===== src/rtl/mem_copy_pkg.sv =====
// +--------------------------------------------------------------------------+
// | mem_copy_pkg: shared FSM state type and address-width helper for the      |
// | memory copy engine.                                                       |
// | Revision: 1.0                                                             |
// +--------------------------------------------------------------------------+
`default_nettype none

package mem_copy_pkg;

    typedef enum logic [1:0] {
        IDLE  = 2'd0,
        COPY  = 2'd1,
        DRAIN = 2'd2,
        DONE  = 2'd3
    } state_e;

    function automatic int addr_width(input int depth);
        return (depth > 1) ? $clog2(depth) : 1;
    endfunction

endpackage

`default_nettype wire


===== src/rtl/mem_copy_engine.sv =====
// +--------------------------------------------------------------------------+
// | mem_copy_engine: copies a block of words through a combinational-read     |
// | memory, one read and one write per cycle. MEM_COPY_FILL_EN adds a fill    |
// | mode that writes a latched pattern instead of copying.                    |
// | Revision: 1.0                                                             |
// +--------------------------------------------------------------------------+
`default_nettype none

module mem_copy_engine
    import mem_copy_pkg::*;
#(
    parameter  int NUMWORDS  = 4096,
    parameter  int DATAWIDTH = 32,
    localparam int AW        = addr_width(NUMWORDS)
) (
    input  logic                 clk_i,
    input  logic                 rst_i,
    input  logic                 start_i,
    input  logic [AW-1:0]        src_i,
    input  logic [AW-1:0]        dst_i,
    input  logic [AW:0]          len_i,
`ifdef MEM_COPY_FILL_EN
    input  logic                 fill_i,
    input  logic [DATAWIDTH-1:0] pattern_i,
`endif
    output logic                 busy_o,
    output logic                 done_o,
    output logic                 mem_re_o,
    output logic [AW-1:0]        mem_raddr_o,
    input  logic [DATAWIDTH-1:0] mem_rdata_i,
    output logic                 mem_we_o,
    output logic [AW-1:0]        mem_waddr_o,
    output logic [DATAWIDTH-1:0] mem_wdata_o
);

    localparam logic [AW:0] c_max_len = (AW+1)'(NUMWORDS);

    state_e                 r_state;
    logic [AW-1:0]          r_src;
    logic [AW-1:0]          r_dst;
    logic [AW:0]            r_len;
    logic [AW:0]            r_rcnt;
    logic [AW-1:0]          r_wcnt;
    logic                   r_busy;
    logic                   r_done;
    logic                   r_re;
    logic [AW-1:0]          r_raddr;
    logic                   r_we;
    logic [AW-1:0]          r_waddr;
    logic [DATAWIDTH-1:0]   r_wdata;

    logic [AW:0]            w_len_clamped;
    logic                   w_last_read;
    logic                   w_fill_req;
    logic                   w_fill;
    logic [DATAWIDTH-1:0]   w_wr_data;

`ifdef MEM_COPY_FILL_EN
    logic                   r_fill;
    logic [DATAWIDTH-1:0]   r_pattern;

    always_ff @(posedge clk_i or posedge rst_i) begin
        if (rst_i) begin
            r_fill    <= 1'b0;
            r_pattern <= '0;
        end else if (r_state == IDLE && start_i) begin
            r_fill    <= fill_i;
            r_pattern <= pattern_i;
        end
    end

    assign w_fill_req = fill_i;
    assign w_fill     = r_fill;
    assign w_wr_data  = r_fill ? r_pattern : mem_rdata_i;
`else
    assign w_fill_req = 1'b0;
    assign w_fill     = 1'b0;
    assign w_wr_data  = mem_rdata_i;
`endif

    assign w_len_clamped = (len_i > c_max_len) ? c_max_len : len_i;
    // r_rcnt holds the index of the next read, so equality means the last read is on the bus now
    assign w_last_read   = (r_rcnt == r_len);

    always_ff @(posedge clk_i or posedge rst_i) begin
        if (rst_i) begin
            r_state <= IDLE;
            r_src   <= '0;
            r_dst   <= '0;
            r_len   <= '0;
            r_rcnt  <= '0;
            r_wcnt  <= '0;
            r_busy  <= 1'b0;
            r_done  <= 1'b0;
            r_re    <= 1'b0;
            r_raddr <= '0;
            r_we    <= 1'b0;
            r_waddr <= '0;
            r_wdata <= '0;
        end else begin
            case (r_state)
                IDLE: begin
                    if (start_i) begin
                        r_src  <= src_i;
                        r_dst  <= dst_i;
                        r_len  <= w_len_clamped;
                        r_wcnt <= '0;
                        if (w_len_clamped == '0) begin
                            r_rcnt  <= '0;
                            r_done  <= 1'b1;
                            r_state <= DONE;
                        end else begin
                            r_rcnt  <= (AW+1)'(1);
                            r_busy  <= 1'b1;
                            r_re    <= ~w_fill_req;
                            r_raddr <= w_fill_req ? '0 : src_i;
                            r_state <= COPY;
                        end
                    end
                end
                COPY: begin
                    r_we    <= 1'b1;
                    r_waddr <= r_dst + r_wcnt;
                    r_wdata <= w_wr_data;
                    r_wcnt  <= r_wcnt + 1'b1;
                    if (w_last_read) begin
                        r_re    <= 1'b0;
                        r_raddr <= '0;
                        r_state <= DRAIN;
                    end else begin
                        r_re    <= ~w_fill;
                        r_raddr <= w_fill ? '0 : r_src + r_rcnt[AW-1:0];
                        r_rcnt  <= r_rcnt + 1'b1;
                    end
                end
                DRAIN: begin
                    r_we    <= 1'b0;
                    r_waddr <= '0;
                    r_wdata <= '0;
                    r_busy  <= 1'b0;
                    r_done  <= 1'b1;
                    r_state <= DONE;
                end
                DONE: begin
                    r_done  <= 1'b0;
                    r_state <= IDLE;
                end
                default: begin
                    r_state <= IDLE;
                end
            endcase
        end
    end

    assign busy_o      = r_busy;
    assign done_o      = r_done;
    assign mem_re_o    = r_re;
    assign mem_raddr_o = r_raddr;
    assign mem_we_o    = r_we;
    assign mem_waddr_o = r_waddr;
    assign mem_wdata_o = r_wdata;

endmodule

`default_nettype wire

===== config.mk =====
export PLATFORM = asap7
export DESIGN_NAME = mem_copy_engine
export DESIGN_NICKNAME = d
export VERILOG_FILES = /design/src/rtl/mem_copy_pkg.sv /design/src/rtl/mem_copy_engine.sv
export SDC_FILE = /design/constraint.sdc
export NUM_CORES = 1
export LEC_CHECK = 0
export BUFFER_PORTS_ARGS = -buffer_cell BUFx2_ASAP7_75t_R
export CORE_MARGIN = 1
export CORE_UTILIZATION = 52
export CORNER = BC
export DETAILED_ROUTE_END_ITERATION = 7
export GPL_ROUTABILITY_DRIVEN = 0
export GPL_TIMING_DRIVEN = 0
export PLACE_DENSITY = 0.78
export SETUP_SLACK_MARGIN = 10.0
export SYNTH_ARGS = -nofsm -noshare
export SYNTH_HDL_FRONTEND = slang
export SYNTH_SLANG_ARGS = --single-unit

===== constraint.sdc =====
# times in ps, capacitances in fF
create_clock -name clk_i -period 230 [get_ports clk_i]
set_clock_uncertainty 10 [all_clocks]
set_input_delay 0 -clock clk_i [delete_from_list [all_inputs] [get_ports clk_i]]
set_output_delay 0 -clock clk_i [all_outputs]
set_load 3 [all_outputs]

==> results of run 1 <==
==> layout make-up <==
cell class / count / area, um2
Timing Repair Buffer: 541 / 41.1
Buffer: 51 / 4.86
Clock buffer: 24 / 4.52
Inverter: 93 / 4.16
Sequential cell: 124 / 47.0
Tie cell: 124 / 5.42
Fill cell: 797 / 37.8
Multi-Input combinational cell: 445 / 51.6
Clock inverter: 8 / 0.642
Tap cell: 104 / 3.03
==> metal layers <==
layer / vias to the layer above / track usage (%)
M2: 5405 / 26.2
M5: 0 / 3.45
M4: 101 / 2.98
M6: 0 / 0
M1: 3666 / -
M7: - / 0
M3: 728 / 27.1
==> power breakdown <==
group / switching [mW] / total (mW) / internal (mW) / leakage [nW]
Sequential: 0.233 / 1.37 / 1.14 / 14.6
Combinational: 1.20 / 2.94 / 1.73 / 71.4
Clock: 0.367 / 0.929 / 0.562 / 4.71
==> path summary, 6_finish.rpt <==
check | end | slack [ps] | from
max | mem_waddr_o[10] | -29 | r_wcnt[0]
min | mem_wdata_o[2] | 1 | mem_rdata_i[2]
max reg2reg | mem_waddr_o[10] | -29 | r_wcnt[0]
min reg2reg | r_len[9] | 30 | r_len[9]
max in group asynchronous | mem_waddr_o[4] | 143 | rst_i
min in group asynchronous | mem_wdata_o[5] | 3 | rst_i
==> tightest hold or removal path, stage by stage <==
cell	delay [ps]
BUFx2	11
BUFx2	12
BUFx2	12
AO21x1	13
BUFx2	12
AO22x1	13
BUFx2	12
==> registers in the layout, summed over array words and instances, names as in the netlist <==
| signal | flops |
|---|---|
| r_rcnt | 13 |
| mem_raddr_o | 12 |
| r_len | 13 |
| r_src | 12 |
| mem_wdata_o | 32 |
| mem_re_o | 1 |
| r_dst | 12 |
| r_wcnt | 12 |
| r_state | 2 |
| done_o | 1 |
| mem_we_o | 1 |
| busy_o | 1 |
| mem_waddr_o | 12 |
==> cells in the mapped netlist (2+ instances only) <==
cell	instances	area share, %
OAI22x1	5	0.68
BUFx6f	7	0.96
DFFASRHQNx1	124	44
AND4x1	5	0.48
NOR2x1	13	1.1
FAx1	2	0.38
MAJx2	11	1.4
AND2x2	25	2.1
OA211x2	11	1.2
BUFx4f	2	0.22
OAI21x1	26	2.8
OR4x1	8	0.77
OR2x2	21	1.7
AOI21x1	13	1.4
AO22x1	49	6.0
OR3x1	24	2.0
AOI211x1	5	0.82
OA22x2	5	0.68
NOR3x1	3	0.45
OA31x2	2	0.41
BUFx3	4	0.33
AO211x2	2	0.44
OR5x1	2	0.22
INVx1	93	3.8
XNOR2x2	29	4.4
AND3x1	10	0.82
NAND2x1	42	3.4
OA21x2	54	5.2
AO32x1	3	0.33
XOR2x2	22	3.3
BUFx2	38	2.6
AO21x1	36	3.0
AOI22x1	3	0.41
AO221x1	8	1.1
==> what timing repair did <==
action	4_1_cts	5_1_grt
gates cloned	2	0
endpoints found under the setup margin	52	71
setup buffers	36	11
gates resized for setup	22	11
pin swaps	24	22
hold endpoints to repair	213	42
hold buffers	231	130
==> through the flow <==
step,setup WS (ps),cell area [um2],hold WS [ps]
floorplan,-25.4,112,-8.05
detailed placement,-34.0,125,4.72
CTS,-29.4,152,-37.2
global placement,-32.1,125,4.59
global route,-36.6,162,0.702
finish,-29.5,162,1.24
==> cells in the final DEF (no fill, tap or decap), types with 4 or more instances in the layout <==
cell type	n
NOR2x1	11
INVx1	89
AO21x1	35
OA21x2	54
AO221x1	8
BUFx12	4
AND3x1	9
OAI21x1	26
AO22x1	49
NAND2x1	40
BUFx6f	23
XNOR2x2	29
INVx3	7
BUFx2	527
OR2x2	21
TIEHIx1	124
OA22x2	5
AND4x1	5
AND2x2	25
BUFx3	43
AOI21x1	13
AOI211x1	5
OA211x2	11
OR3x1	22
OAI22x1	5
MAJx2	11
DFFASRHQNx1	124
OR4x1	8
XOR2x2	22
BUFx10	16
==> kinds of logic (layout without fill, tap and decap cells) <==
logic type | after synthesis | after routing | share of synthesized area [%]
buf+inv | 144 | 717 | 7.92
fa+ha+maj | 13 | 13 | 1.74
xor+xnor | 52 | 52 | 7.84
compound gates | 225 | 225 | 25.1
other cells | 1 | 124 | 0.0411
simple gates | 155 | 155 | 13.2
flops | 124 | 124 | 44.1
==> flow_metrics.tcl, run 1 <==
set metrics [dict create \
    critPathLaunchType "flop" \
    setup_tns_ps -115 \
    setup_viol 13 \
    grt-ovfl-total 0 \
    status "finished, violations left" \
    vias_per_cell 6.54 \
    insertion_delay_ps 63 \
    cp_data_arrival_time_ps 297 \
    crit_cells 10 \
    cp_top_family "compound AO/OA/AOI/OAI gates" \
    yosys_warnings 1 \
    fmax_mhz 3850 \
    required_ps 268 \
    initial_utilization_pct 53.2 \
    route.m4.wl_um 300 \
    drv_cap 0 \
    fin_cells 1514 \
    crit_path_cell_trace "BUFx6f, OR2x2, INVx2, FAx1, MAJx2, OA221x2, AO211x2, AO32x1, XOR2x2, AO22x1" \
    relSlewSlack_pct 59.6 \
    fin_nets 1471 \
    dp_cells 1073 \
    max_stage_delay_ps 45 \
    fin_crit_sh_pct 113 \
    wl_um 3110 \
    synth_ff_type "DFFASRHQNx1" \
    p_total_mw 5.24 \
    first_iter_violations 193 \
    die_h_um 16.3 \
    slowest_stage "DFFASRHQNx1" \
    dieArea_um2 266 \
    hold_class "in -> reg" \
    drc_errors 0 \
    avgSynthCellArea_um2 0.149 \
    path_max_fanout 2 \
    track_usage_pct 12.3 \
    ys_ff_latch 124 \
    holdPathStages 7 \
    cts_max_path_buffers 2 \
    final_util_pct 81.1 \
    grt_pass1_vias 8609 \
    area_growth_pct 52.4 \
    syn_inst 714 \
    top_layer "M5" \
    htreeDepth 4 \
    cts_buffers 17 \
    leakage_nw 90.7 \
    drive_gt1_share_pct 58.4 \
    wl_m2_um 979 \
    cts_sinks 124 \
    critical_path_buf_inv_count 2 \
    fin_crit_ps 259 \
    m3WireLength_um 1730 \
    root_buffer "BUFx4" \
    grt_max_degree 48 \
    synth.distinct_cells 41 \
    syn_area_um2 107 \
    violations "negative setup slack" \
    power_density_nw_per_um2 32300 \
    synth_seq_area_share_pct 44.1 \
    ir_drop_mv 11.2 \
    firstDrtPassIters 4 \
    clk_pin_slew_ps 12 \
    synthArstFlopShare_pct 100 \
    io_buffer_count 130 \
    n_antenna_cell 0 \
    rsz0062_at_grt "yes" \
    maxSlewViolCount 0 \
    hold_viol_final 0 \
    tightest_slew_ps 129 \
    final_antenna_net_count 0 \
    coreArea_um2 200 \
    rr_worst_depth 10 \
    cts_tree "done" \
    post_drt_wl_per_cell_um 2.05 \
    vias 9900 \
    cp-end-kind "flop" \
    die_w_um 16.3 \
    fin_ws_ps -29.5 \
    grt_pass1_wl_um 4200 \
    ioPinCount 132 \
    hpwl_um 1690 \
    critical_path_class "reg -> reg" \
    rows 52 \
]
(Power assumes the default switching activity.)
==> inputs of run 2 (changes only) <==
--- a/config.mk
+++ b/config.mk
@@ -13,6 +13,7 @@
 export GPL_ROUTABILITY_DRIVEN = 0
 export GPL_TIMING_DRIVEN = 0
 export PLACE_DENSITY = 0.78
+export REMOVE_ABC_BUFFERS = 1
 export SETUP_SLACK_MARGIN = 10.0
 export SYNTH_ARGS = -nofsm -noshare
 export SYNTH_HDL_FRONTEND = slang
==> run 2 against run 1 <==
The run ends with negative hold slack, negative setup slack unresolved; count of clock-buffer cells in the layout is 4 lower; final cell count down 2.3%; first-iteration DRC count grew 4.1%; power shrank 1.9%; critical path type unchanged.
==> flow_metrics.tcl, run 2 (synthesized netlist as in run 1, its figures left out) <==
set metrics [dict create \
    post_drt_wl_per_cell_um 2.10 \
    fin_nets 1436 \
    place_area_um2 121 \
    p_comb_share_pct 54.6 \
    final_common_cell "BUFx2" \
    drc_errors 0 \
    cts_max_path_buffers 2 \
    area_growth_pct 49.9 \
    leakage_nw 87.2 \
    required_ps 266 \
    grt_max_degree 57 \
    stdcell_area_um2 160 \
    tightest_slew_ps 106 \
    wl_um 3110 \
    fin_ws_ps -20.7 \
    maxSlewViolCount 0 \
    switching_power_mw 1.81 \
    rr_worst_depth 9 \
    crit_path_cell_trace "OR2x2, INVx2, FAx1, MAJx2, OA221x2, AO211x2, AO32x1, XOR2x2, AO22x1" \
    io_buffer_count 131 \
    max_stage_delay_ps 44 \
    slowest_stage "DFFASRHQNx1" \
    fin_crit_ps 251 \
    grt_pass1_wl_um 4200 \
    drv_cap 0 \
    cp-end-kind "flop" \
    cts_sinks 124 \
    rsz0062_at_grt "yes" \
    rrSetupSlack_ps -21 \
    rows 52 \
    final_cell_mix "485 x BUFx2, 124 x DFFASRHQNx1, 124 x TIEHIx1" \
    insertion_delay_ps 64 \
    grt-ovfl-total 0 \
    hpwl_um 1450 \
    status "finished, violations left" \
    largest_register_ffs 32 \
    multi_input_area_um2 52.3 \
    path_max_fanout 2 \
    cts_tree "done" \
    die_h_um 16.3 \
    clk_pin_slew_ps 13 \
    root_buffer "BUFx4" \
    power_density_nw_per_um2 32200 \
    final_antenna_net_count 0 \
    critical_path_class "reg -> reg" \
    htreeDepth 4 \
    seqCellArea_um2 47.0 \
    critical_path_buf_inv_count 1 \
    cp_data_arrival_time_ps 287 \
    vias_per_cell 6.86 \
    dieArea_um2 266 \
    hold_class "in -> reg" \
    firstDrtPassIters 4 \
    crit_cells 9 \
    initial_utilization_pct 53.2 \
    cts_buffers 17 \
    fmax_mhz 3990 \
    holdPathStages 7 \
    n_antenna_cell 0 \
    drive_gt1_share_pct 57.4 \
    setup_viol 10 \
    p_int_mw 3.32 \
    violations "negative hold slack, negative setup slack" \
    ioPinCount 132 \
    fin_crit_sh_pct 109 \
    clock_power_share_pct 18.2 \
    dp_cells 1023 \
    hold_viol_final 1 \
    pwr-share-seq_pct 27.2 \
    relSlewSlack_pct 66.9 \
    first_iter_violations 201 \
    fin_cells 1479 \
    die_w_um 16.3 \
    ir_drop_mv 11.5 \
    critPathLaunchType "flop" \
    coreArea_um2 200 \
    grt_pass1_vias 8432 \
    fill_cells 774 \
    switching_share_pct 35.3 \
    vias 10200 \
    track_usage_pct 12.3 \
    cp_top_family "compound AO/OA/AOI/OAI gates" \
    hold_ws_ps -0.208 \
]
==> run 2: path summary, 6_finish.rpt <==
| kind | from | end |
|---|---|---|
| min reg2reg | mem_waddr_o[1] | mem_waddr_o[1] |
| max in group asynchronous | rst_i | r_len[7] |
| min in group asynchronous | rst_i | mem_wdata_o[10] |
| min | mem_rdata_i[3] | mem_wdata_o[3] |
| max | r_dst[0] | mem_waddr_o[10] |
| max reg2reg | r_dst[0] | mem_waddr_o[10] |
==> run 2: per-stage QoR <==
step	total power, mW	utilization [%]	setup TNS (ps)	setup slack, ps
3_3_place_gp	3.72	60.0	-27564	-290
4_1_cts	4.98	74.7	-52.7	-24.8
2_1_floorplan	3.42	-	-11498	-212
6_report	5.14	79.8	-58.4	-20.7
5_1_grt	5.27	79.8	-109	-23.0
3_5_place_dp	3.73	60.4	-17851	-292
==> run 2: metal layers <==
| metal | wire [um] | global-route usage, % |
|---|---|---|
| M5 | 63 | 2.52 |
| M2 | 929 | 27.9 |
| M6 | 0 | 0 |
| M7 | 0 | 0 |
| M3 | 1660 | 25.6 |
| M4 | 461 | 3.78 |
==> run 2: final cells by class <==
class,count,area share [%]
tie,124,3.40
tap,104,1.90
multi-input combinational,450,32.8
sequential,124,29.4
clock inverter,12,1.12
inverter,93,2.63
timing repair inverter,1,0.0365
clock buffer,20,2.55
timing repair buffer,551,26.2
==> run 2: timing repair <==
item	in CTS	in global routing
setup endpoints to repair	124	54
cloned	5	1
setup buffers	57	8
gates resized for setup	23	4
pin swaps	32	26
endpoints found under the hold margin	211	44
hold buffers	225	128
==> run 2: tightest hold or removal path, delay by kind of cell <==
family | cells | cell delay [ps]
buf+inv | 5 | 59
compound gates | 2 | 26
==> run 2: power groups by stage <==
stage / clock network [mW] / registers, mW / logic, mW
floorplan: 0 / 1.46 / 1.96
global placement: 0 / 1.51 / 2.21
detailed placement: 0 / 1.50 / 2.23
CTS: 0.934 / 1.39 / 2.66
global route: 0.967 / 1.41 / 2.89
finish: 0.935 / 1.40 / 2.80
